--- config.mk ---
export PLATFORM = asap7
export DESIGN_NAME = bus_trace_monitor_flat
export DESIGN_NICKNAME = d
export VERILOG_FILES = /design/src/rtl/bus_trace_pkg.sv /design/src/rtl/bus_trace_if.sv /design/src/rtl/bus_trace_fifo.sv /design/src/rtl/bus_trace_monitor.sv /design/src/flat_wrapper.sv
export SDC_FILE = /design/constraint.sdc
export NUM_CORES = 1
export LEC_CHECK = 0
export ABC_AREA = 1
export BUFFER_PORTS_ARGS = -buffer_cell BUFx2_ASAP7_75t_R
export CAP_MARGIN = 40
export CORE_MARGIN = 1
export CORE_UTILIZATION = 45
export CORNER = BC
export DETAILED_ROUTE_END_ITERATION = 16
export PLACE_DENSITY = 0.63
export RECOVER_POWER = 50
export SLEW_MARGIN = 20
export SYNTH_ARGS = -nofsm -noshare
export SYNTH_HDL_FRONTEND = slang
export SYNTH_SLANG_ARGS = --single-unit
--- constraint.sdc ---
# times in ps, capacitances in fF
create_clock -name clk -period 380 [get_ports clk]
set_input_delay 76 -clock clk [delete_from_list [all_inputs] [get_ports clk]]
set_output_delay 76 -clock clk [all_outputs]
set_load 3 [all_outputs]
--- src/rtl/bus_trace_pkg.sv ---
// Shared constants, trigger state type and clog2 helper for the bus trace monitor.
package bus_trace_pkg;

    localparam int DEF_BUS_W = 8;
    localparam int DEF_TS_W  = 16;
    localparam int ENTRY_W   = DEF_TS_W + DEF_BUS_W;
    localparam int DROP_W    = 8;

    typedef enum logic {
        TRIG_ARMED = 1'b0,
        TRIG_RUN   = 1'b1
    } trig_state_t;

    function automatic int clog2(input int value);
        int r;
        r = 0;
        while ((1 << r) < value) begin
            r++;
        end
        return r;
    endfunction

endpackage

--- src/rtl/bus_trace_if.sv ---
// Trace drain port: valid/ready handshake carrying {timestamp, bus value} entries.
interface bus_trace_if #(
    parameter int ENTRY_W = bus_trace_pkg::ENTRY_W
) ();

    logic               out_valid;
    logic               out_ready;
    logic [ENTRY_W-1:0] out_data;

    modport master (
        output out_valid,
        output out_data,
        input  out_ready
    );

    modport slave (
        input  out_valid,
        input  out_data,
        output out_ready
    );

endinterface

--- src/rtl/bus_trace_fifo.sv ---
// Synchronous first-word-fall-through FIFO; head entry is presented on dout while not empty.
module bus_trace_fifo
    import bus_trace_pkg::*;
#(
    parameter int DEPTH = 16,
    parameter int WIDTH = 24
) (
    input  logic                  clk,
    input  logic                  rst,
    input  logic                  push,
    input  logic [WIDTH-1:0]      din,
    input  logic                  pop,
    output logic [WIDTH-1:0]      dout,
    output logic                  full,
    output logic                  empty,
    output logic [clog2(DEPTH):0] level
);

    localparam int AW = clog2(DEPTH);

    logic [WIDTH-1:0] mem [DEPTH];
    logic [AW-1:0]    wr_ptr;
    logic [AW-1:0]    rd_ptr;
    logic             do_push;
    logic             do_pop;

    // A push into a full FIFO is accepted when a pop frees the head slot in the same cycle.
    assign do_pop  = pop && !empty;
    assign do_push = push && (!full || do_pop);

    assign full  = (level == (AW + 1)'(DEPTH));
    assign empty = (level == '0);
    assign dout  = empty ? '0 : mem[rd_ptr];

    always_ff @(posedge clk) begin
        if (rst) begin
            wr_ptr <= '0;
            rd_ptr <= '0;
            level  <= '0;
        end else begin
            if (do_push) begin
                wr_ptr <= wr_ptr + 1'b1;
            end
            if (do_pop) begin
                rd_ptr <= rd_ptr + 1'b1;
            end
            case ({do_push, do_pop})
                2'b10:   level <= level + 1'b1;
                2'b01:   level <= level - 1'b1;
                default: level <= level;
            endcase
        end
    end

    always_ff @(posedge clk) begin
        if (do_push) begin
            mem[wr_ptr] <= din;
        end
    end

endmodule

--- src/rtl/bus_trace_monitor.sv ---
// Timestamps every change of the monitored bus into a trace FIFO drained over a valid/ready port.
// Optional start trigger enabled by defining BUS_TRACE_TRIG_EN.
module bus_trace_monitor
    import bus_trace_pkg::*;
#(
    parameter int BUS_W = 8,
    parameter int DEPTH = 16,
    parameter int TS_W  = 16
) (
    input  logic                  clk,
    input  logic                  rst,
    input  logic [BUS_W-1:0]      bus_in,
    input  logic                  enable,
`ifdef BUS_TRACE_TRIG_EN
    input  logic [BUS_W-1:0]      trig_val,
    output logic                  armed,
`endif
    bus_trace_if.master           trace,
    output logic [clog2(DEPTH):0] level,
    output logic                  overflow,
    output logic [DROP_W-1:0]     drop_cnt
);

    localparam int EW = TS_W + BUS_W;

    logic [TS_W-1:0]  ts;
    logic [BUS_W-1:0] prev;
    logic             primed;
    logic             changed;
    logic             want_push;
    logic             pop;
    logic             drop;
    logic             fifo_full;
    logic             fifo_empty;

    // primed masks the first edge after reset, which only loads prev.
    assign changed = primed && enable && (bus_in != prev);
    assign pop     = trace.out_valid && trace.out_ready;

`ifdef BUS_TRACE_TRIG_EN
    trig_state_t state;
    trig_state_t state_nxt;
    logic        trig_hit;

    assign trig_hit = primed && enable && (bus_in == trig_val);

    always_ff @(posedge clk) begin
        if (rst) begin
            state <= TRIG_ARMED;
        end else begin
            state <= state_nxt;
        end
    end

    always_comb begin
        state_nxt = state;
        if (state == TRIG_ARMED && trig_hit) begin
            state_nxt = TRIG_RUN;
        end
    end

    // The trigger value itself is captured even when it equals prev.
    always_comb begin
        armed     = (state == TRIG_ARMED);
        want_push = armed ? trig_hit : changed;
    end
`else
    assign want_push = changed;
`endif

    assign drop = want_push && fifo_full && !pop;

    always_ff @(posedge clk) begin
        if (rst) begin
            ts       <= '0;
            prev     <= '0;
            primed   <= 1'b0;
            overflow <= 1'b0;
            drop_cnt <= '0;
        end else begin
            ts     <= ts + 1'b1;
            prev   <= bus_in;
            primed <= 1'b1;
            if (drop) begin
                overflow <= 1'b1;
                if (drop_cnt != '1) begin
                    drop_cnt <= drop_cnt + 1'b1;
                end
            end
        end
    end

    bus_trace_fifo #(
        .DEPTH (DEPTH),
        .WIDTH (EW)
    ) u_fifo (
        .clk   (clk),
        .rst   (rst),
        .push  (want_push),
        .din   ({ts, bus_in}),
        .pop   (pop),
        .dout  (trace.out_data),
        .full  (fifo_full),
        .empty (fifo_empty),
        .level (level)
    );

    assign trace.out_valid = !fifo_empty;

endmodule

--- src/flat_wrapper.sv ---
// flat-port wrapper written by rule: the top's interface ports become plain ports
module bus_trace_monitor_flat import bus_trace_pkg::*;
#(
    parameter int BUS_W = 8,
    parameter int DEPTH = 16,
    parameter int TS_W  = 16
)
  (clk, rst, bus_in, enable, level, overflow, drop_cnt, trace_out_valid, trace_out_data, trace_out_ready);
  bus_trace_if #(.ENTRY_W(24)) trace_i ();
  input  logic clk;
  input  logic rst;
  input  logic [BUS_W-1:0] bus_in;
  input  logic enable;
  output logic [clog2(DEPTH):0] level;
  output logic overflow;
  output logic [DROP_W-1:0] drop_cnt;
  output wire logic [$bits(trace_i.out_valid)-1:0] trace_out_valid;
  output wire logic [$bits(trace_i.out_data)-1:0] trace_out_data;
  input wire logic [$bits(trace_i.out_ready)-1:0] trace_out_ready;
  assign trace_out_valid = trace_i.out_valid;
  assign trace_out_data = trace_i.out_data;
  assign trace_i.out_ready = trace_out_ready;
  bus_trace_monitor #(.BUS_W(BUS_W), .DEPTH(DEPTH), .TS_W(TS_W)) u_core (.clk(clk), .rst(rst), .bus_in(bus_in), .enable(enable), .trace(trace_i), .level(level), .overflow(overflow), .drop_cnt(drop_cnt));
endmodule
==> Word level (Yosys, flattened, before mapping) <==
Memory sizes are Yosys's and may differ from the RTL's. A register that Yosys moved wholly into a read port is not among the register bits.
Cells that the tools add are included.
{ "word_totals": {"latchBits": 0, "output_inout_bits": 39, "regBits": 47, "romBits": 0, "n_memories": 1, "inputBits": 12, "wordCells": 41, "mem_bits_rw": 384} }
{ "mem_list": {"columns": ["name", "depth", "width", "rd", "rd_ports_with_merged_regs", "write_ports", "line_no", "text"], "rows": [
  ["u_core.u_fifo.mem", 16, 24, 1, 1, 1, "bus_trace_fifo.sv:21", "logic [WIDTH-1:0] mem [DEPTH];"]
]} }
{ "op_classes": {"bitwise": 0, "n_mux": 7, "magnitude_cmp": 0, "eq_ne": 5, "n_reduce_logical": 14, "div": 0, "n_shift": 0, "mul": 0, "addsub": 6} }
{ "op_table": {"columns": ["cell", "count"], "rows": [
  ["24-bit two-way mux", 1],
  ["16-bit by 1-bit adder with 16-bit output, second input constant", 1],
  ["5-bit case mux with 2 select lines", 1],
  ["4-bit by 1-bit adder with 4-bit output, second input constant", 2],
  ["8-bit by 1-bit adder with 8-bit output, second input constant", 1],
  ["4-bit two-way mux", 2],
  ["8-bit != test", 1],
  ["8-bit != test, second input constant", 1],
  ["1-bit logical AND", 7],
  ["5-bit by 1-bit adder with 5-bit output, second input constant", 1],
  ["5-bit == test, second input constant", 1],
  ["5-bit logical NOT", 1],
  ["5-bit by 1-bit subtractor with 5-bit output, second input constant", 1],
  ["1-bit logical NOT", 3],
  ["1-bit two-way mux", 3],
  ["2-bit by 1-bit == test with 1-bit output, second input constant", 1],
  ["2-bit == test, second input constant", 1],
  ["2-bit AND reduction", 1],
  ["2-bit nonzero test", 1],
  ["1-bit logical OR", 1]
]} }

==> Longest topological paths before layout <==
Gate-level depths: netlist (run 1).
{ "logic_depth": {"ltp_word": 8, "mapped_depth": 16, "mapped_depth_nobuf": 15} }

==> Modules after synthesis <==
Synthesis (run 1) repeated with hierarchy kept, for this count alone.
{ "unflattened": {"cells_unflattened": 2855, "area_unflattened_um2": 351.436} }
{ "modules_own_cells": {"columns": ["module", "n_inst", "area_each_um2", "seq_area_each_um2", "cells_each"], "rows": [
  ["bus_trace_fifo", 1, 324.172, 116.932, 2648],
  ["bus_trace_monitor", 1, 27.265, 9.914, 207]
]} }

==> Least setup slack after synthesis (run 1) <==
No wires, ideal clock.
{ "synth_timing": {"kind": "input port to flip-flop", "startpoint": "input bus_in[5]", "endpoint": "register u_core.u_fifo.level[3]", "required_time_ps": 364.6, "path_stages": 16, "setup_time_ps": 15.4, "arrival_ps": 306.3, "n_path_buf": 1, "path_slack_ps": 58.2, "path_cell_list": "BUFx6f XNOR2x1 NOR2x1 NAND2x1 OAI21x1 NAND2x1 INVx1 FAx1 INVx1 FAx1 INVx1 OAI21x1 NAND2x1 NAND2x1 AND2x2 NOR2x1"} }
{ "synth_between": {"elab_chain_len": 5, "elab_cells_between_ends": 7, "cone_classes": "eq/ne: 3; mux: 1; reduce/logical: 3"} }
{ "synth_lines": {"columns": ["element", "line_no", "text"], "rows": [
  ["start, declared", "flat_wrapper.sv:12", "input logic [BUS_W-1:0] bus_in;"],
  ["8-bit != test *", "bus_trace_monitor.sv:37", "assign changed = primed && enable && (bus_in != prev);"],
  ["1-bit logical AND *", "bus_trace_monitor.sv:37", null],
  ["1-bit logical AND *", "bus_trace_fifo.sv:29", "assign do_push = push && (!full || do_pop);"],
  ["2-bit by 1-bit == test with 1-bit output / 2-bit == test (equally long branches)", "bus_trace_fifo.sv:47", "case ({do_push, do_pop})"],
  ["5-bit case mux with 2 select lines / 2-bit nonzero test (equally long branches)", null, null],
  ["end signal, assigned", "bus_trace_fifo.sv:48", "2'b10: level <= level + 1'b1;"],
  ["end signal, assigned", "bus_trace_fifo.sv:49", "2'b01: level <= level - 1'b1;"],
  ["end signal, assigned", "bus_trace_fifo.sv:50", "default: level <= level;"],
  ["end, declared", "bus_trace_fifo.sv:16", "output logic [clog2(DEPTH):0] level"]
]} }
Every way passes the cells marked *; elsewhere a longest branch is shown, timed or not.
A chain may end at the register's enable or synchronous reset.

==> results of run 1 <==
## layout by cell type (no fill, tap or decap), drive strengths merged
master	instances
OA21	487
DFFHQN	435
NAND2	420
AO21	368
NAND3	197
BUF	187
AND2	64
INV	54
OAI21	48
NOR2	39
AND3	31
AOI21	23
XOR2	10
OR3	10
OA211	9
XNOR2	8
OR4	5
AOI211	2
FA	2
OR5	1
NOR3	1
AND4	1
## registers in the layout, indices dropped and copies added (netlist names), named ones only
signal                count
u_core.ts                16
u_core.overflow           1
u_core.u_fifo.wr_ptr      4
u_core.u_fifo.mem       384
u_core.u_fifo.level       5
u_core.prev               8
u_core.primed             1
u_core.drop_cnt           8
u_core.u_fifo.rd_ptr      4
## power by group
part           switching, mW  leakage (nW)  internal, mW
clock                  0.618          10.9         0.820
sequential            0.0632          58.2          1.90
combinational          0.849           176         0.776
## cell families (layout without fill, tap and decap cells)
group                    count (synthesis)  count (layout)  synth area share (%)
buffers and inverters                  293             241                 8.350
XOR/XNOR                                18              18                0.9039
AO/OA/AOI/OAI                          937             937                 27.60
flip-flops                             435             435                 38.17
AND/OR/NAND/NOR                        769             769                 24.85
adder cells (fa/ha/maj)                  2               2                0.1229
## how the worst min path moves through the flow
stage,from,to,slack (ps),depth (start not counted)
floorplan,u_core.u_fifo.mem[11][12],u_core.u_fifo.mem[11][12],41,2
global placement,u_core.u_fifo.mem[3][6],u_core.u_fifo.mem[3][6],42,2
detailed placement,u_core.u_fifo.mem[3][6],u_core.u_fifo.mem[3][6],42,2
CTS,bus_in[6],u_core.prev[6],16,2
global route,bus_in[6],u_core.prev[6],17,2
finish,bus_in[6],u_core.prev[6],21,2
## layer usage
layer,up-vias,track usage (%)
M3,985,19.30
M2,12270,23.53
M1,8131,-
M6,0,0
M4,74,1.546
M5,0,0.7984
M7,-,0
## critical path: cells and delay by family, from the launching register on
family / cells / cell delay (ps)
AOI/OAI and AO/OA: 4 / 71
buffers and inverters: 4 / 64
DFF: 1 / 54
and+or+nand+nor: 1 / 21
## what timing repair did
item	CTS	global route
pin swaps	0	8
endpoints found under the setup margin	24	24
resized for setup	11	43
setup buffers	0	12
cloned	0	10
## metrics by stage
step | setup TNS, ps | total power [mW] | area [µm²] | hold WS (ps) | utilization [%]
2_1_floorplan | 0 | 3.296 | 332.3 | 40.79 | -
3_3_place_gp | 0 | 3.517 | 327.1 | 41.54 | 44.69
3_5_place_dp | 0 | 3.531 | 327.7 | 41.83 | 44.77
4_1_cts | -57.37 | 4.925 | 339.0 | 16.49 | 46.31
5_1_grt | -96.89 | 5.152 | 341.9 | 16.69 | 46.72
6_report | -15.73 | 5.025 | 341.9 | 21.31 | 46.72
## final cells by class
class | count | share of cell area [%]
Clock buffer | 40 | 3.206
Tap cell | 251 | 2.140
Timing Repair inverter | 1 | 0.02558
Inverter | 52 | 0.7206
Clock inverter | 1 | 0.02132
Timing Repair Buffer | 147 | 4.831
Sequential cell | 435 | 37.11
Multi-Input combinational cell | 1726 | 51.95
==> flow_metrics.py, run 1 <==
metrics = {
    "run_status": {
        "outcome": "finished with violations",
        "violations": "setup timing",
    },
    "route": {
        "top_layer_used": "M5",
        "num_vias": 21460,
        "m2Wirelength_um": 2967,
        "wl_m4_um": 554,
        "drtIter0Drc": 432,
        "wl_um": 7033,
        "viasPerCell": 8.087,
        "dr_wl_m3_um": 3430,
        "drtAntennaViolNets": 0,
        "drt-wirelength-per-cell_um": 2.651,
        "dr.pass1.iters": 4,
        "drcViolationCount": 0,
    },
    "setup_path": {
        "arrival_ps": 312,
        "regToRegSetupSlack_ps": 4,
        "r2r_cells": 8,
        "critPathMostFrequentCell": "OA21x2",
        "crit_required_ps": 304,
        "crit_path_top_delay_cell": "DFFHQNx3",
        "critPathCapture": "trace_out_data[13]",
        "max_stage_delay_ps": 54,
        "crit_chain": "BUFx6f -> INVx8 -> BUFx12f -> OA21x2 -> OA21x2 -> OA21x2 -> OR3x1 -> AOI21x1 -> BUFx3",
        "r2r-start": "u_core.u_fifo.level[3]",
        "cp-start-kind": "register",
        "r2r_end": "u_core.u_fifo.mem[8][19]",
        "endpoint_kind": "output port",
        "path_class": "reg2out",
        "crit_fanout": 50,
    },
    "global_routing": {
        "track_usage_pct": 9.326,
        "grt_max_degree": 97,
        "grt_pass1_wl_um": 10430,
        "grt_overflow_total": 0,
        "grt_pass1_vias": 19040,
    },
    "final_layout": {
        "num-fill-cells": 3453,
        "stdcell_count": 2653,
        "seqCellArea_um2": 126.9,
        "multi_input_area_um2": 177.6,
        "area_delta_synth_final_pct": 2.909,
        "antenna_cells": 0,
        "finalNetCount": 2400,
        "drive_gt1_share_pct": 32.56,
    },
    "timing": {
        "hold_viol_final": 0,
        "max_slew_margin_pct": 27.52,
        "fin_crit_ps": 387.6,
        "drv_slew": 0,
        "rsz0062_at_grt": "true",
        "clock_skew_ps": 8.320,
        "worst_pin_slew_ps": 231.9,
        "setup_viol": 4,
        "final.period_utilization_pct": 102.0,
        "setup_slack_ps": -7.558,
        "timing.fmax_ghz": 2.580,
    },
    "yosys": {
        "async_flop_share_pct": 0,
        "syn-instance-count": 2454,
        "syn_area_um2": 332.3,
        "synth.distinct_cells": 29,
        "synth_top_area_share_pct": 38.17,
        "yosys_warnings": 1,
        "synth.area.top_cells": "DFFHQNx1 38%, OA21x2 15%, NAND2x1 11%",
        "ys_top_cells_by_count": "487 x OA21x2, 435 x DFFHQNx1, 412 x NAND2x1",
        "ys.flop_type": "DFFHQNx1",
        "syn_avg_cell_area_um2": 0.1354,
        "yosysMostFrequentCell": "OA21x2",
        "yosys.area.top_type": "DFFHQNx1",
        "syn-num-nets": 2468,
        "ys_seq_elements": 435,
        "ys_seq_area_share_pct": 38.17,
    },
    "floorplanning": {
        "rows": 100,
        "core_area_um2": 731.9,
        "dieWidth_um": 29.17,
        "start_util_pct": 45.40,
        "dieArea_um2": 851.1,
        "io_pins": 51,
        "die_h_um": 29.17,
    },
    "job": {
        "maxCapViolations": 0,
    },
    "place": {
        "dp_cells": 2590,
        "gp_congestion": 0.5387,
        "dp_hpwl_um": 4020,
        "portBuffers": 50,
        "dpl_worst_slack_ps": 39.45,
    },
    "clock_tree": {
        "hold_buffers": 0,
        "cts_buffers": 23,
        "clockBufferDepth": 3,
        "root_buffer": "BUFx8",
        "cts_max_level": 1,
        "cts_tree": "built",
        "clk_pin_slew_ps": 15,
        "clk_latency_ps": 73,
        "clock-sinks": 435,
    },
    "power_and_ir_drop": {
        "irDropWorstVdd_uv": 7397,
        "leakagePower_nw": 245.5,
        "power_density_mw_per_mm2": 14700,
    },
    "min_path": {
        "hold_class": "in2reg",
    },
}
No activity file was read; power rests on OpenSTA's default activity.
==> inputs of run 2 (changes only) <==
--- a/config.mk
+++ b/config.mk
@@ -12,7 +12,7 @@
 export CORE_UTILIZATION = 45
 export CORNER = BC
 export DETAILED_ROUTE_END_ITERATION = 16
-export PLACE_DENSITY = 0.63
+export PLACE_DENSITY = 0.66
 export RECOVER_POWER = 50
 export SLEW_MARGIN = 20
 export SYNTH_ARGS = -nofsm -noshare
==> flow_metrics.py, run 2 (synthesis results as in run 1) <==
metrics = {
    "final_layout": {
        "largest_register_ffs": 384,
        "multi_input_area_um2": 177.7,
        "finalNetCount": 2412,
        "num-fill-cells": 3401,
        "stdcell_count": 2665,
        "area_delta_synth_final_pct": 2.887,
        "reg.largest.list": "u_core.u_fifo.mem x384, u_core.ts x16",
        "design_area_um2": 341.9,
        "drive_gt1_share_pct": 32.97,
        "seqCellArea_um2": 126.9,
        "antenna_cells": 0,
        "final_cell_mix": "487 x OA21x2, 433 x DFFHQNx1, 412 x NAND2x1, 360 x AO21x1, 197 x NAND3x1",
        "final_common_cell": "OA21x2",
        "final_util_pct": 46.71,
        "regMostFlops": "u_core.u_fifo.mem",
    },
    "clock_tree": {
        "clock-sinks": 435,
        "clockBufferDepth": 3,
        "cts_buffers": 23,
        "clk_pin_slew_ps": 15,
        "cts_tree": "built",
        "cts_max_level": 1,
        "clk_latency_ps": 74,
        "root_buffer": "BUFx8",
    },
    "place": {
        "dp_hpwl_um": 4099,
        "placed_area_um2": 327.7,
        "dp_cells": 2597,
        "portBuffers": 50,
        "gp_congestion": 0.5456,
    },
    "timing": {
        "setup_slack_ps": -54.93,
        "timing.fmax_ghz": 2.299,
        "final.period_utilization_pct": 114.5,
        "clock_skew_ps": 10.34,
        "max_slew_margin_pct": 30.98,
        "hold_viol_final": 0,
        "setup_viol": 20,
        "fin_crit_ps": 434.9,
        "rsz0062_at_grt": "true",
        "drv_slew": 0,
        "worst_pin_slew_ps": 220.9,
    },
    "floorplanning": {
        "core_area_um2": 731.9,
        "rows": 100,
        "start_util_pct": 45.40,
        "die_h_um": 29.17,
        "dieArea_um2": 851.1,
        "dieWidth_um": 29.17,
        "io_pins": 51,
    },
    "global_routing": {
        "grt_max_degree": 97,
        "grt_overflow_total": 0,
        "grt_pass1_wl_um": 10460,
        "track_usage_pct": 9.295,
        "grt_pass1_vias": 19190,
    },
    "setup_path": {
        "r2r-start": "u_core.prev[6]",
        "crit_chain": "BUFx6f -> BUFx16f -> OA21x2 -> OA21x2 -> OA21x2 -> OR3x1 -> AOI21x1 -> BUFx3",
        "r2r_end": "u_core.u_fifo.mem[10][8]",
        "max_stage_delay_ps": 58,
        "critPathCapture": "trace_out_data[1]",
        "crit_fanout": 48,
        "endpoint_kind": "output port",
        "path_class": "reg2out",
        "regToRegSetupSlack_ps": 10,
        "cp-start-kind": "register",
        "critPathMostFrequentCell": "OA21x2",
        "crit_path_top_delay_cell": "DFFHQNx2",
        "r2r_cells": 10,
        "crit_required_ps": 304,
        "arrival_ps": 359,
    },
    "power_and_ir_drop": {
        "power_density_mw_per_mm2": 14490,
        "irDropWorstVdd_uv": 6866,
        "leakagePower_nw": 245.4,
    },
    "route": {
        "viasPerCell": 7.992,
        "drtAntennaViolNets": 0,
        "drcViolationCount": 0,
        "drt-wirelength-per-cell_um": 2.605,
        "dr.pass1.iters": 4,
        "num_vias": 21300,
        "wl_um": 6943,
        "drtIter0Drc": 385,
    },
    "min_path": {
        "hold_class": "in2reg",
    },
    "run_status": {
        "outcome": "finished with violations",
        "violations": "setup timing",
    },
    "job": {
        "maxCapViolations": 0,
    },
}
## run 2: cell count changes in the layout (fill, tap and decap cells not counted), moves of 2 or more
cell / before / now
BUFx3: 44 / 52
BUFx2: 64 / 62
BUFx10: 4 / 2
INVx5: 0 / 2
BUFx6f: 18 / 24
BUFx12: 10 / 2
BUFx8: 6 / 8
BUFx4f: 5 / 12
## run 2: cell type report
| type | count | area share [%] |
|---|---|---|
| Multi-Input combinational cell | 1726 | 51.99 |
| Sequential cell | 435 | 37.12 |
| Timing Repair Buffer | 158 | 5.075 |
| Clock buffer | 37 | 2.806 |
| Tap cell | 251 | 2.141 |
| Inverter | 52 | 0.7165 |
| Clock inverter | 4 | 0.1024 |
| Timing Repair inverter | 2 | 0.05118 |
## run 2: routing by layer
layer,GRT usage (%),routed length [µm],share of wire (%)
M2,23.58,2896,42
M3,19.27,3383,49
M4,1.393,585,8.4
M5,0.7566,77,1.1
M6,0,1,0.014
M7,0,0,0
## run 2: worst min path at each step
stage / slack [ps] / from / endpoint / depth (start not counted)
after floorplan: 41 / u_core.u_fifo.mem[11][12] / u_core.u_fifo.mem[11][12] / 2
after detailed placement: 42 / u_core.u_fifo.mem[3][12] / u_core.u_fifo.mem[3][12] / 2
final: 21 / bus_in[3] / u_core.prev[3] / 2
after CTS: 16 / bus_in[3] / u_core.prev[3] / 2
after global routing: 17 / bus_in[3] / u_core.prev[3] / 2
after global placement: 42 / u_core.u_fifo.mem[3][15] / u_core.u_fifo.mem[3][15] / 2
## run 2: worst max-delay path: cells and delay by family, from the launching register on
kind	cells	cell delay [ps]
AND/OR/NAND/NOR	1	21
buffers and inverters	3	55
flip-flops	1	58
AO/OA/AOI/OAI	4	81
## run 2: where the power goes
| part | switching, mW | internal (mW) | total (mW) |
|---|---|---|---|
| Combinational | 0.852 | 0.805 | 1.66 |
| Clock | 0.622 | 0.710 | 1.33 |
| Sequential | 0.0675 | 1.90 | 1.96 |
## run 2: repair_timing
action                                  4_1_cts  5_1_grt
pin swaps                                     0       17
gates cloned                                  0        9
resized for setup                            12       41
endpoints found under the setup margin       24       24
hold buffers                                  0        0
setup buffers                                 6       13
## run 2: metrics by stage
stage          hold slack [ps]  power, mW  setup WS [ps]  TNS [ps]
6_report                 20.50      4.955         -54.93    -685.3
5_1_grt                  16.56      5.074         -53.09    -733.9
4_1_cts                  15.74      4.850         -2.871    -14.87
3_5_place_dp             41.83      3.542          40.49         0
3_3_place_gp             41.55      3.531          41.50         0
2_1_floorplan            40.79      3.296          58.25         0
==> inputs of run 3 (changes only) <==
==> constraint.sdc (replaced) <==
# times in ps, capacitances in fF
create_clock -name clk -period 560 [get_ports clk]
set_input_delay 28 -clock clk [delete_from_list [all_inputs] [get_ports clk]]
set_output_delay 28 -clock clk [all_outputs]
set_load 3 [all_outputs]
==> flow_metrics.py, run 3 (synthesis results as in run 1) <==
metrics = {
    "run_status": {
        "outcome": "finished with violations",
        "violations": "capacitance limit, slew limit",
    },
    "timing": {
        "setup_slack_ps": 69.00,
        "final.period_utilization_pct": 87.68,
        "max_slew_margin_pct": -7.531,
        "setup_viol": 0,
        "worst_pin_slew_ps": 344.1,
        "rsz0062_at_grt": "false",
        "hold_viol_final": 0,
        "clock_skew_ps": 9.353,
        "timing.fmax_ghz": 2.037,
        "finalSetupTns_ps": 0,
        "drv_slew": 80,
        "fin_crit_ps": 491.0,
    },
    "floorplanning": {
        "io_pins": 51,
        "start_util_pct": 45.40,
        "dieArea_um2": 851.1,
        "dieWidth_um": 29.17,
        "core_area_um2": 731.9,
        "rows": 100,
        "die_h_um": 29.17,
    },
    "clock_tree": {
        "clock-sinks": 435,
        "clk_latency_ps": 73,
        "cts_buffers": 23,
        "cts_setup_buffers": 0,
        "clockBufferDepth": 3,
        "root_buffer": "BUFx8",
        "cts_max_level": 1,
        "cts_tree": "built",
        "clk_pin_slew_ps": 15,
    },
    "setup_path": {
        "endpoint_kind": "register",
        "crit_fanout": 46,
        "cp-start-kind": "register",
        "crit_required_ps": 617,
        "path_class": "reg2reg",
        "arrival_ps": 548,
    },
    "power_and_ir_drop": {
        "leakagePower_nw": 234.4,
        "power_density_mw_per_mm2": 9598,
        "irDropWorstVdd_uv": 4124,
    },
    "final_layout": {
        "seqCellArea_um2": 126.9,
        "multi_input_area_um2": 177.5,
        "final_common_cell": "OA21x2",
        "reg.largest.list": "u_core.u_fifo.mem x384, u_core.ts x16",
        "num-fill-cells": 3350,
        "area_delta_synth_final_pct": 0.4520,
        "regMostFlops": "u_core.u_fifo.mem",
        "final_cell_mix": "487 x OA21x2, 433 x DFFHQNx1, 412 x NAND2x1, 360 x AO21x1, 197 x NAND3x1",
        "drive_gt1_share_pct": 31.51,
        "antenna_cells": 0,
        "largest_register_ffs": 384,
        "finalNetCount": 2362,
    },
    "global_routing": {
        "grt_overflow_total": 0,
        "grt_pass1_vias": 19050,
        "grt_max_degree": 85,
        "grt_pass1_wl_um": 10250,
        "track_usage_pct": 9.138,
    },
    "route": {
        "wl_um": 6707,
        "drt-wirelength-per-cell_um": 2.565,
        "drcViolationCount": 0,
        "dr.pass1.iters": 4,
        "drtIter0Drc": 389,
        "num_vias": 21020,
        "drtAntennaViolNets": 0,
        "viasPerCell": 8.038,
    },
    "place": {
        "dpl_worst_slack_ps": 180.6,
        "gp_congestion": 0.5474,
        "dp_hpwl_um": 4016,
        "portBuffers": 50,
    },
    "job": {
        "maxCapViolations": 1,
    },
    "min_path": {
        "hold_class": "in2reg",
    },
}
[run 3: where the power goes]
part / switching [mW] / total, mW / leakage [nW] / internal, mW
sequential: 0.0550 / 1.34 / 58.2 / 1.29
combinational: 0.538 / 1.02 / 167 / 0.477
clock: 0.412 / 0.845 / 8.70 / 0.433
total: 1.00 / 3.20 / 234 / 2.20
[run 3: final timing paths]
check	from	to	slack, ps	cells after the start
max	u_core.prev[1]	u_core.u_fifo.mem[0][12]	69	10
min	bus_in[7]	u_core.prev[7]	3	2
max reg2reg	u_core.prev[1]	u_core.u_fifo.mem[0][12]	69	10
min reg2reg	u_core.u_fifo.mem[3][13]	u_core.u_fifo.mem[3][13]	42	2
[run 3: stage by stage]
stage	std cells	power [mW]	hold slack (ps)	utilization (%)	area, µm²
after floorplan	2454	2.237	40.79	-	332.3
after CTS	2614	3.215	0.5067	45.77	335.0
after detailed placement	2565	2.402	41.79	44.45	325.4
final	2615	3.204	2.948	45.60	333.8
after global placement	2555	2.376	41.55	44.10	322.8
after global routing	2615	3.288	0.2805	45.60	333.8
[run 3: layout make-up]
| class | instances | share of cell area, % |
|---|---|---|
| clock inverter | 5 | 0.1092 |
| clock buffer | 36 | 2.608 |
| tap | 251 | 2.193 |
| timing repair buffer | 110 | 3.189 |
| sequential | 435 | 38.02 |
| inverter | 52 | 0.6989 |
| multi-input combinational | 1726 | 53.19 |
[run 3: layer usage]
metal  vias up  wire (µm)  track usage [%]
M7           -          0                0
M6           0          0                0
M5           0         71           0.7612
M4          69        531            1.658
M3         905       3330            19.24
M2       11990       2773            22.54
M1        8059          -                -
[run 3: critical path, stage by stage, from the launching register on]
cell,delay (ps)
DFFHQNx1,45
XNOR2x1,20
NOR2x1,13
NAND2x1,12
OAI21x1,19
NOR2x1,35
AND3x1,127
BUFx2,93
BUFx6f,42
NAND3x1,11
NAND2x1,16
[run 3: repair_timing]
| item | 4_1_cts | 5_1_grt |
|---|---|---|
| setup endpoints to repair | 0 | 0 |
| resized for setup | 0 | 0 |
| endpoints found under the hold margin | 31 | 0 |
| hold buffers | 8 | 0 |
